File: config.mk
export PLATFORM = asap7
export DESIGN_NAME = dac7611_serial_rx
export DESIGN_NICKNAME = d
export VERILOG_FILES = /design/src/rtl/dac7611_serial_rx.sv
export SDC_FILE = /design/constraint.sdc
export NUM_CORES = 1
export LEC_CHECK = 0
export CAP_MARGIN = 10
export CORE_ASPECT_RATIO = 0.6
export CORE_MARGIN = 1
export CORE_UTILIZATION = 48
export CORNER = TC
export DETAILED_ROUTE_END_ITERATION = 10
export DONT_BUFFER_PORTS = 1
export PLACE_DENSITY = 0.69
export SLEW_MARGIN = 10
export SYNTH_ARGS = -nofsm -noshare
export SYNTH_HDL_FRONTEND = slang
export SYNTH_SLANG_ARGS = --single-unit
export TNS_END_PERCENT = 1
File: constraint.sdc
# times in ps, capacitances in fF
create_clock -name clk -period 380 [get_ports clk]
set_input_delay 95 -clock clk [delete_from_list [all_inputs] [get_ports clk]]
set_output_delay 95 -clock clk [all_outputs]
set_load 1 [all_outputs]
File: src/rtl/dac7611_serial_rx.sv
// Receive-side model of the DAC7611 3-wire serial interface: synchronizes CLK/SDI/LD/CLR,
// shifts 12-bit words MSB-first and latches them on LD. Optional DAC_RX_COMPARE_EN adds code compare.
module dac7611_serial_rx #(
    parameter int                   DATA_BITS     = 12,
    parameter int                   SYNC_STAGES   = 2,
    parameter logic [DATA_BITS-1:0] CLR_VALUE     = 12'h000,
    parameter logic [DATA_BITS-1:0] EXPECTED_CODE = 12'h555
) (
    input  logic                 clk,
    input  logic                 reset,
    input  logic [3:0]           dac_signals_in,
    output logic [DATA_BITS-1:0] dac_code,
    output logic                 code_valid,
    output logic                 frame_error,
    output logic [3:0]           bit_count,
    output logic [15:0]          load_count,
    output logic [7:0]           err_count
`ifdef DAC_RX_COMPARE_EN
    ,
    output logic                 code_match,
    output logic [7:0]           mismatch_count
`endif
);

    typedef enum logic [1:0] {IDLE, SHIFT, OVERRUN} state_t;

    state_t                          state_q, state_d;
    logic [SYNC_STAGES-1:0][3:0]     sync_q;
    logic                            clk_hist_q, ld_hist_q;
    logic [DATA_BITS-1:0]            shift_q, shift_d;
    logic [3:0]                      sync_s, cnt_inc, cnt_after_clk, bit_count_d;
    logic                            clk_rise, ld_fall, clr_low, do_load, load_err;

    // Bus idles with CLK, LD and CLR high, so the chains reset to all ones to avoid false edges.
    always_ff @(posedge clk or posedge reset) begin
        if (reset) begin
            sync_q     <= '1;
            clk_hist_q <= 1'b1;
            ld_hist_q  <= 1'b1;
        end else begin
            sync_q     <= {sync_q[SYNC_STAGES-2:0], dac_signals_in};
            clk_hist_q <= sync_s[3];
            ld_hist_q  <= sync_s[1];
        end
    end

    assign sync_s   = sync_q[SYNC_STAGES-1];
    assign clk_rise = sync_s[3] & ~clk_hist_q;
    assign ld_fall  = ~sync_s[1] & ld_hist_q;
    assign clr_low  = ~sync_s[0];

    always_ff @(posedge clk or posedge reset) begin
        if (reset) state_q <= IDLE;
        else       state_q <= state_d;
    end

    always_comb begin
        state_d = state_q;
        if (clr_low || ld_fall) begin
            state_d = IDLE;
        end else if (clk_rise) begin
            case (state_q)
                IDLE:    state_d = SHIFT;
                SHIFT:   state_d = (cnt_inc > 4'(DATA_BITS)) ? OVERRUN : SHIFT;
                default: state_d = OVERRUN;
            endcase
        end
    end

    // A CLK rise coinciding with LD fall is shifted first, so the load and its error check see the new bit.
    always_comb begin
        cnt_inc       = (bit_count == 4'hF) ? 4'hF : bit_count + 4'd1;
        cnt_after_clk = clk_rise ? cnt_inc : bit_count;
        shift_d       = clk_rise ? {shift_q[DATA_BITS-2:0], sync_s[2]} : shift_q;
        do_load       = ld_fall & ~clr_low;
        load_err      = do_load && (cnt_after_clk != 4'(DATA_BITS));
        bit_count_d   = (clr_low || ld_fall) ? 4'd0 : cnt_after_clk;
    end

    always_ff @(posedge clk or posedge reset) begin
        if (reset) begin
            shift_q     <= '0;
            dac_code    <= '0;
            code_valid  <= 1'b0;
            frame_error <= 1'b0;
            bit_count   <= 4'd0;
            load_count  <= 16'd0;
            err_count   <= 8'd0;
        end else begin
            shift_q     <= shift_d;
            code_valid  <= do_load;
            frame_error <= load_err;
            bit_count   <= bit_count_d;
            if (clr_low)      dac_code <= CLR_VALUE;
            else if (do_load) dac_code <= shift_d;
            if (do_load)      load_count <= load_count + 16'd1;
            if (load_err && err_count != 8'hFF) err_count <= err_count + 8'd1;
        end
    end

`ifdef DAC_RX_COMPARE_EN
    always_ff @(posedge clk or posedge reset) begin
        if (reset) begin
            code_match     <= 1'b0;
            mismatch_count <= 8'd0;
        end else begin
            if (clr_low)      code_match <= 1'b0;
            else if (do_load) code_match <= (shift_d == EXPECTED_CODE);
            if (do_load && shift_d != EXPECTED_CODE && mismatch_count != 8'hFF)
                mismatch_count <= mismatch_count + 8'd1;
        end
    end
`endif

endmodule

# Yosys cells after proc, flatten, opt, wreduce, memory -nomap -nowiden
# Cells that the tools add are included.
dict set report word_totals {
  register_bits 64
  inputBits 6
}
dict set report op_classes {
  add_sub_neg 3
  n_eq_ne 4
  muxes 6
  bitwise_logic 6
  n_reduce_logical 3
}
# cell count
set op_table {}
lappend op_table {{$mux W12} 3}
lappend op_table {{$add A16 B1 Y16 const B} 1}
lappend op_table {{$mux W4} 3}
lappend op_table {{$add A8 B1 Y8 const B} 1}
lappend op_table {{$ne A8 B8 Y1 const B} 1}
lappend op_table {{$add A4 B1 Y4 const B} 1}
lappend op_table {{$eq A4 B4 Y1 const B} 1}
lappend op_table {{$ne A4 B4 Y1 const B} 1}
lappend op_table {{$and A1 B1 Y1} 3}
lappend op_table {{$not A1 Y1} 3}
lappend op_table {{$logic_and A1 B1 Y1} 2}
lappend op_table {{$ne A2 B1 Y1 const B} 1}
lappend op_table {{$logic_or A1 B1 Y1} 1}

# Longest topological paths before layout
# Gate-level depths: netlist of run 1.
dict set report depth {
  word_depth 6
  ltp_mapped 5
  mapped_depth_nobuf 5
}

# Worst setup path after synthesis of run 1
# No wires, ideal clock.
dict set report synth_path {
  path_type {register -> register}
  from {register load_count[0]}
  to {register load_count[15]}
  setup_time_ps 24.6
  t_arrival_ps 263.2
  required_ps 355.4
  path_slack_ps 92.2
  stages_incl_launch_ff 6
  synth_period_minus_slack_ps 287.8
  cell_sequence {DFFASRHQNx1 > OR3x1 > OR4x2 > OR3x2 > OR5x1 > XNOR2x1}
}
dict set report synth_between {
  elab_chain_cells 1
}
# item line_no
set synth_lines {}
lappend synth_lines {{start, declared} 16} ;# output logic [15:0] load_count,
lappend synth_lines {{start signal, assigned} 96} ;# if (do_load) load_count <= load_count + 16'd1;
lappend synth_lines {{$add A16 B1 Y16} 96}
# No other way between the ends.
# A chain may end at the register's enable or synchronous reset.

# Worst setup path in the final report of run 1
# Ends and elaborated chain as after synthesis.

==> flow_summary.json, run 1 <==
{
  "routabilityCongestion": 0.532,
  "ys_ff_latch": 64,
  "syn_to_final_growth_pct": 15.5,
  "status": "complete, no violations",
  "critPathArrivalTime_ps": 342,
  "cp-end-kind": "flip-flop",
  "fp-row-count": 25,
  "setup_viol": 0,
  "antenna_cells": 0,
  "setup_tns_ps": 0,
  "remaining_drc_errors": 0,
  "dieArea_um2": 124,
  "final_max_slew_viol_count": 0,
  "drt_iter0_drc": 78,
  "hold_viol": 0,
  "fin_crit_sh": 0.787,
  "critical_path.max_stage_delay_ps": 73,
  "overflow": 0,
  "port_buffers": 0,
  "ir_worst_vdd_mv": 2.01,
  "synth.cell_area_um2": 39.7,
  "finalPower_w": 0.000438,
  "slew_headroom": 0.495,
  "multiInputGateArea_um2": 12.6,
  "synth_area_per_cell_um2": 0.171,
  "via_per_inst": 6.53,
  "ys_warn_count": 1,
  "num_vias": 2349,
  "m2Wirelength_um": 248,
  "die_height_um": 9.05,
  "hp-class": "primary input to flip-flop",
  "crit_chain": "OR3x1 -> OR4x2 -> OR3x2 -> OR5x1 -> XNOR2x1",
  "dr_wl_m4_um": 95,
  "cp_max_fo": 7,
  "drtAntennaViolNets": 0,
  "ys_types": 28,
  "wl_per_cell_um": 1.78,
  "grt_pass1_vias": 2056,
  "skew_ps": 4.33,
  "core-area_um2": 79.1,
  "worstPathRequired_ps": 423,
  "clk_latency_ps": 61,
  "start_util": 0.502,
  "slowest_stage": "DFFASRHQNx1",
  "worstSetupPathType": "flip-flop to flip-flop",
  "regArea_um2": 24.3,
  "rsz0062_at_grt": "false",
  "io_pins": 48,
  "clock-sinks": 64,
  "die_width_um": 13.7,
  "cts_resized": 0,
  "path_delay_family": "simple AND/OR/NAND/NOR gates",
  "worst_slew_pin_slew_ps": 161,
  "worst-path-buf-inv": 0,
  "wl_m3_um": 270,
  "synth_cells": 233,
  "power_leakage_nw": 27.7,
  "dpl.hpwl_um": 473,
  "ctsRootBufferMaster": "BUFx4",
  "synth-main-ff-cell": "DFFASRHQNx1",
  "r2r_setup_slack_ps": 81,
  "grt_max_degree": 38,
  "h-tree-depth": 3,
  "final_cell_mix": "64 x DFFASRHQNx1, 64 x TIEHIx1, 53 x INVx1",
  "drive_gt1_frac": 0.171,
  "grtUsageTotal": 0.0682,
  "first_pass_iters": 4,
  "cts_setup_buffers": 0,
  "cts_buffers": 9,
  "cellPowerDensity_nw_per_um2": 9550,
  "hold_slack_ps": 16.6,
  "fill_cells": 426,
  "nets": 311,
  "ys_async_sr_fraction": 1.00,
  "path_clk_slew_ps": 21,
  "cts_max_path_buffers": 2,
  "holdBufCountCts": 0,
  "synth-seq-area-share": 0.611,
  "drv_cap": 0,
  "grt_pass1_wl_um": 1030,
  "wirelength_um": 641,
  "max_freq_mhz": 3350,
  "fin_crit_ps": 299,
  "tritoncts": "built",
  "cp-start-kind": "flip-flop"
}
-- path summary, 6_finish.rpt --
check | startpoint | endpoint | depth (start not counted)
min in group asynchronous | reset | load_count[9] | 1
setup / recovery | load_count[0] | load_count[15] | 5
hold / removal | dac_signals_in[3] | sync_q[3] | 0
max in group asynchronous | reset | sync_q[2] | 2
hold reg to reg | sync_q[2] | sync_s[2] | 1
setup reg to reg | load_count[0] | load_count[15] | 5
-- metal layers --
metal | part of all wire | vias up | global-route usage
M3 | 0.42 | 158 | 0.114
M6 | 0 | 0 | 0
M5 | 0.042 | 0 | 0.0264
M1 | - | 832 | -
M7 | 0 | - | 0
M4 | 0.15 | 31 | 0.0493
M2 | 0.39 | 1328 | 0.150
-- cells in the mapped netlist, types with 2 or more instances --
cell / n / area [µm²]
XNOR2x2: 18 / 2.89
AOI211x1: 2 / 0.350
OR5x1: 3 / 0.350
AO21x1: 3 / 0.262
DFFASRHQNx1: 64 / 24.3
AND3x1: 16 / 1.40
AND4x1: 4 / 0.408
INVx1: 54 / 2.36
OR4x1: 6 / 0.612
OR2x2: 2 / 0.175
AO22x1: 12 / 1.57
BUFx2: 6 / 0.437
AOI21x1: 13 / 1.52
OR3x1: 8 / 0.700
AND2x2: 5 / 0.437
NAND2x1: 2 / 0.175
NOR2x1: 3 / 0.262
XNOR2x1: 2 / 0.350
-- flip-flops by register name, summed over array words and instances (netlist names) --
name / flops
sync_q: 4
bit_count: 4
frame_error: 1
shift_q: 12
code_valid: 1
sync_s: 4
dac_code: 12
load_count: 16
ld_hist_q: 1
clk_hist_q: 1
err_count: 8
-- cell type report --
| cell class | count | area share |
|---|---|---|
| timing repair buffer | 4 | 0.00889 |
| multi-input combinational | 108 | 0.275 |
| clock inverter | 1 | 0.00159 |
| clock buffer | 15 | 0.0413 |
| tie | 64 | 0.0610 |
| inverter | 54 | 0.0518 |
| tap | 50 | 0.0318 |
| sequential | 64 | 0.529 |
-- cell families (layout without fill, tap and decap cells) --
group | Yosys count | in the layout | synth area share
flops | 64 | 64 | 0.611
buf+inv | 60 | 74 | 0.0705
simple gates | 53 | 53 | 0.125
compound gates | 35 | 35 | 0.111
xor+xnor | 20 | 20 | 0.0815
other cells | 1 | 64 | 0.00110
-- per-stage QoR --
stage	utilization	instances	cell area (µm²)	worst slack, ps
2_1_floorplan	-	296	42.5	24.3
3_3_place_gp	0.555	344	43.9	84.1
3_5_place_dp	0.555	344	43.9	81.3
4_1_cts	0.580	360	45.9	82.7
5_1_grt	0.580	360	45.9	76.3
6_report	0.580	360	45.9	81.1
-- report_power, final --
part / total [W] / switching (W) / internal [W]
clock: 0.000158 / 0.0000665 / 0.0000918
sequential: 0.000206 / 0.0000213 / 0.000185
combinational: 0.0000737 / 0.0000414 / 0.0000322
(Power assumes the default switching activity.)
==> run 2, diff against run 1 <==
--- a/config.mk
+++ b/config.mk
@@ -5,6 +5,7 @@
 export SDC_FILE = /design/constraint.sdc
 export NUM_CORES = 1
 export LEC_CHECK = 0
+export ABC_AREA = 1
 export CAP_MARGIN = 10
 export CORE_ASPECT_RATIO = 0.6
 export CORE_MARGIN = 1
==> constraint.sdc (replaced) <==
# times in ps, capacitances in fF
create_clock -name clk -period 290 [get_ports clk]
set_input_delay 72.5 -clock clk [delete_from_list [all_inputs] [get_ports clk]]
set_output_delay 72.5 -clock clk [all_outputs]
set_load 1 [all_outputs]
==> run 2 against run 1 <==
  * Critical path depth grew 3
  * Sequential share of layout area fell by 6.7 points
  * Count of clock-buffer cells in the layout stayed put
  * Via count grew 13%
  * Synthesized cell count rose by 21%
  * Global-route usage rose by 0.13 points
  * Power rose by 31%
  * Register-to-register slack worse by 71 ps
  * Critical path type unchanged
  * Largest power group unchanged
==> flow_summary.json, run 2 <==
{
  "nets": 372,
  "synth_area_per_cell_um2": 0.161,
  "port_buffers": 0,
  "die_width_um": 14.6,
  "largestRegisters": "load_count x16, dac_code x12, shift_q x12",
  "syn_to_final_growth_pct": 15.8,
  "tritoncts": "built",
  "synth_compound_area_frac": 0.130,
  "drt_iter0_drc": 41,
  "cp_max_fo": 8,
  "first_pass_iters": 2,
  "cts_max_path_buffers": 2,
  "ir_worst_vdd_mv": 2.63,
  "synth_cells": 282,
  "synth_comb_area_leader": "simple AND/OR/NAND/NOR gates",
  "clk_latency_ps": 62,
  "num_vias": 2654,
  "worstHoldStart": "dac_signals_in[1]",
  "worstPathRequired_ps": 334,
  "drtAntennaViolNets": 0,
  "ys_warn_count": 1,
  "wirelength_um": 722,
  "rsz0062_at_grt": "false",
  "remaining_drc_errors": 0,
  "grt_pass1_wl_um": 1180,
  "synth_xor_area_frac": 0.0671,
  "dpl.hpwl_um": 555,
  "synth_top_area_share": 0.534,
  "die_height_um": 9.53,
  "fin_crit_ps": 279,
  "drv_cap": 0,
  "finish.utilization": 0.576,
  "cellPowerDensity_nw_per_um2": 10900,
  "grt_pass1_vias": 2510,
  "r2r_setup_slack_ps": 11,
  "setup_tns_ps": 0,
  "r2r-end": "err_count[6]",
  "core-area_um2": 91.3,
  "fin_crit_sh": 0.964,
  "cp-start-kind": "flip-flop",
  "slew_headroom": 0.528,
  "ys_ff_latch": 64,
  "r2r-start": "sync_s[3]",
  "ctsRootBufferMaster": "BUFx4",
  "final_max_slew_viol_count": 0,
  "critPathArrivalTime_ps": 323,
  "rr_worst_depth": 8,
  "worst_slew_pin_slew_ps": 151,
  "h-tree-depth": 3,
  "grtUsageTotal": 0.0695,
  "grt_max_degree": 32,
  "synth-seq-area-share": 0.534,
  "hold_viol": 0,
  "hp-class": "primary input to flip-flop",
  "finalPower_w": 0.000575,
  "cts_resized": 0,
  "min_path_cells": 1,
  "synth_top_cell_by_area": "DFFASRHQNx1",
  "fp-row-count": 27,
  "clock-sinks": 64,
  "max_flop_register": "load_count",
  "worstSetupPathType": "flip-flop to flip-flop",
  "routabilityCongestion": 0.554,
  "yosys-top-cells-area": "DFFASRHQNx1 53%, XOR2x2 6.7%, OAI21x1 6.2%",
  "start_util": 0.497,
  "synth_common_cells": "64 x DFFASRHQNx1, 50 x INVx1, 25 x NAND2x1",
  "skew_ps": 3.73,
  "yosysMostFrequentCell": "DFFASRHQNx1",
  "io_pins": 48,
  "cts_setup_buffers": 0,
  "cp-end-kind": "flip-flop",
  "hold_path_end": "sync_q[1]",
  "synth-main-ff-cell": "DFFASRHQNx1",
  "ys_async_sr_fraction": 1.00,
  "cts_buffers": 9,
  "ys_types": 27,
  "status": "complete, no violations",
  "via_per_inst": 6.24,
  "largest_reg_flops": 16,
  "synth-simple-area-share": 0.194,
  "power_leakage_nw": 32.6,
  "dieArea_um2": 139,
  "overflow": 0,
  "synthAdderAreaFrac": 0,
  "worst_slack_ps": 10.5,
  "final_cell_mix": "64 x DFFASRHQNx1, 64 x TIEHIx1, 49 x INVx1",
  "max_freq_mhz": 3580,
  "synth.cell_area_um2": 45.4,
  "path_clk_slew_ps": 20,
  "setup_viol": 0,
  "dpl_worst_slack_ps": 10.8,
  "wl_per_cell_um": 1.70,
  "antenna_cells": 0,
  "drive_gt1_frac": 0.202
}
run 2: power by group:
group	leakage [nW]	switching [W]	internal (W)
logic	20.3	0.0000749	0.0000449
registers	9.84	0.0000265	0.000221
clock network	2.48	0.0000875	0.000120
run 2: kinds of logic after synthesis:
family	Yosys count
AND/OR/NAND/NOR	82
buffers and inverters	66
flip-flops	64
AO/OA/AOI/OAI	50
XOR/XNOR	19
other	1
run 2: critical path, cell delays in order, from the launching register on:
cell,delay (ps)
DFFASRHQNx1,80
INVx4,16
NAND2x2,21
NOR2x2,17
OAI22x1,25
INVx2,12
OAI21x1,46
OAI21x1,23
NAND2x2,16
run 2: how the worst max path moves through the flow:
| stage | start | end | slack [ps] | cells past startpoint |
|---|---|---|---|---|
| global placement | sync_s[3] | err_count[6] | 15 | 8 |
| floorplan | clk_hist_q | err_count[6] | 22 | 8 |
| finish | sync_s[3] | err_count[6] | 11 | 8 |
| detailed placement | sync_s[3] | err_count[6] | 11 | 8 |
| global route | clk_hist_q | err_count[6] | 0.2 | 8 |
| CTS | sync_s[3] | err_count[6] | 10 | 8 |
run 2: cell type report:
cell class / instances / area, µm²
flip-flops and latches: 64 / 24.3
tie cells: 64 / 2.80
repair buffers: 17 / 1.43
well taps: 54 / 1.57
fillers: 504 / 38.8
clock buffers: 15 / 1.90
multi-input cells: 151 / 17.8
inverters: 59 / 2.77
clock inverters: 1 / 0.0729
run 2: timing repair:
action | CTS | global route
setup endpoints to repair | 0 | 1
hold buffers | 4 | 0
endpoints found under the hold margin | 4 | 0
run 2: per-stage QoR:
| stage | std cells | instance area, µm² | hold WS [ps] |
|---|---|---|---|
| 6_report | 425 | 52.6 | 10.5 |
| 5_1_grt | 425 | 52.6 | 4.99 |
| 4_1_cts | 425 | 52.6 | 8.33 |
| 3_5_place_dp | 405 | 50.3 | 47.0 |
| 3_3_place_gp | 405 | 50.3 | 46.9 |
| 2_1_floorplan | 345 | 48.2 | 46.6 |
run 2: layer usage:
metal | vias to the layer above | GRT usage | wire length [µm]
M6 | 0 | 0 | 0
M2 | 1510 | 0.155 | 288
M3 | 135 | 0.123 | 324
M5 | 0 | 0.0169 | 23
M1 | 977 | - | -
M4 | 32 | 0.0478 | 85
M7 | - | 0 | 0
==> run 3, diff against run 2 <==
--- a/config.mk
+++ b/config.mk
@@ -6,8 +6,8 @@
 export NUM_CORES = 1
 export LEC_CHECK = 0
 export ABC_AREA = 1
-export CAP_MARGIN = 10
-export CORE_ASPECT_RATIO = 0.6
+export CAP_MARGIN = 20
+export CORE_ASPECT_RATIO = 0.75
 export CORE_MARGIN = 1
 export CORE_UTILIZATION = 48
 export CORNER = TC
==> run 3 against run 2 <==
  * Count of clock-buffer cells in the layout is 1 lower
  * Sequential power about the same
  * Combinational power about the same
  * Non-clock buffer count grew 3
  * Routed wire length fell by 3.2%
  * Flip-flop and latch count stayed put
  * Worst setup slack better by 0.70 ps
  * Via count fell by 1.5%
  * Clock power shrank 3%
  * Power decreased by 1.0%
==> flow_summary.json, run 3 (synthesis results as in run 2) <==
{
  "max_flop_register": "load_count",
  "h-tree-depth": 3,
  "nets": 375,
  "tritoncts": "built",
  "rsz0062_at_grt": "false",
  "dr_wl_m4_um": 73,
  "start_util": 0.501,
  "overflow": 0,
  "first_pass_iters": 3,
  "hold_viol": 0,
  "num_vias": 2615,
  "skew_ps": 3.79,
  "antenna_cells": 0,
  "cellPowerDensity_nw_per_um2": 10800,
  "grt_pass1_vias": 2422,
  "remaining_drc_errors": 0,
  "fin_crit_ps": 279,
  "critPathArrivalTime_ps": 322,
  "drv_cap": 0,
  "r2r_setup_slack_ps": 11,
  "routabilityCongestion": 0.511,
  "place_area_um2": 50.4,
  "drtAntennaViolNets": 0,
  "ir_worst_vdd_mv": 4.69,
  "wirelength_um": 699,
  "fill_cells": 495,
  "clock-sinks": 64,
  "worstSetupStartpoint": "sync_s[3]",
  "final_cell_mix": "64 x DFFASRHQNx1, 64 x TIEHIx1, 49 x INVx1",
  "grt_max_degree": 27,
  "worstSetupPathType": "flip-flop to flip-flop",
  "numPlacedInstances": 410,
  "hp-class": "primary input to flip-flop",
  "rr_worst_depth": 8,
  "r2r-start": "sync_s[3]",
  "io_pins": 48,
  "r2r-end": "err_count[6]",
  "wl_m3_um": 322,
  "cp-start-kind": "flip-flop",
  "dieArea_um2": 138,
  "cts_buffers": 9,
  "max_freq_mhz": 3590,
  "drive_gt1_frac": 0.206,
  "ctsRootBufferMaster": "BUFx4",
  "grt_pass1_wl_um": 1160,
  "setup_viol": 0,
  "multiInputGateArea_um2": 17.8,
  "design_area_um2": 52.9,
  "wl_per_cell_um": 1.61,
  "fin_crit_sh": 0.961,
  "power_leakage_nw": 33.0,
  "regArea_um2": 24.3,
  "die_width_um": 13.2,
  "worstPathRequired_ps": 333,
  "setup_tns_ps": 0,
  "port_buffers": 0,
  "fp-row-count": 30,
  "dpl.hpwl_um": 532,
  "cp-end-kind": "flip-flop",
  "instances_no_fill": 433,
  "core-area_um2": 90.5,
  "cp_max_fo": 8,
  "m2Wirelength_um": 281,
  "clk_latency_ps": 61,
  "die_height_um": 10.4,
  "drt_iter0_drc": 36,
  "grtUsageTotal": 0.0652,
  "status": "complete, no violations",
  "path_clk_slew_ps": 22,
  "largestRegisters": "load_count x16, dac_code x12, shift_q x12",
  "final_max_slew_viol_count": 0,
  "min_path_cells": 1,
  "finalPower_w": 0.000569,
  "worst_slew_pin_slew_ps": 133,
  "syn_to_final_growth_pct": 16.6,
  "crit_end": "err_count[6]",
  "slew_headroom": 0.585,
  "cts_max_path_buffers": 2,
  "largest_reg_flops": 16,
  "via_per_inst": 6.04,
  "cts_resized": 0
}
[run 3: timing repair]
item | in CTS | in global routing
hold endpoints to repair | 4 | 0
setup buffers | 0 | 4
hold buffers | 4 | 0
setup endpoints to repair | 0 | 1
[run 3: layout make-up]
| class | instances | area share |
|---|---|---|
| sequential | 64 | 0.458 |
| multi-input combinational | 151 | 0.336 |
| tie | 64 | 0.0529 |
| inverter | 59 | 0.0523 |
| clock buffer | 14 | 0.0331 |
| timing repair buffer | 20 | 0.0331 |
| tap | 60 | 0.0331 |
| clock inverter | 1 | 0.00165 |
[run 3: worst min path at each step]
stage / slack [ps] / startpoint / to
floorplan: 47 / sync_q[0] / sync_s[0]
global placement: 48 / sync_q[2] / sync_s[2]
detailed placement: 47 / sync_q[2] / sync_s[2]
CTS: 8 / dac_signals_in[1] / sync_q[1]
global route: 6 / dac_signals_in[1] / sync_q[1]
finish: 10 / dac_signals_in[1] / sync_q[1]
[run 3: metal layers]
layer / share of wire / up-vias / global-route usage
M4: 0.10 / 34 / 0.0351
M1: - / 984 / -
M5: 0.030 / 0 / 0.0160
M2: 0.40 / 1463 / 0.151
M6: 0 / 0 / 0
M7: 0 / - / 0
M3: 0.46 / 134 / 0.120
[run 3: worst max-delay path, cell delays in order, from the launching register on]
cell and delay (ps):
DFFASRHQNx1 76, BUFx6f 28, NOR2x2 13, NAND2x1 18, OAI22x1 27, INVx2 11
OAI21x1 43, OAI21x1 25, NAND2x2 17
[run 3: per-stage QoR]
stage | utilization | setup WS (ps) | hold slack [ps]
after floorplan | - | 22.2 | 46.6
after global placement | 0.557 | 14.9 | 47.5
after detailed placement | 0.557 | 7.57 | 47.3
after CTS | 0.580 | 8.40 | 8.41
after global routing | 0.585 | 0.769 | 6.33
final | 0.585 | 11.2 | 10.2
[run 3: power by group]
part | switching, W | total [W] | internal [W]
Clock | 0.0000898 | 0.000202 | 0.000112
Sequential | 0.0000258 | 0.000247 | 0.000221
Combinational | 0.0000749 | 0.000121 | 0.0000457
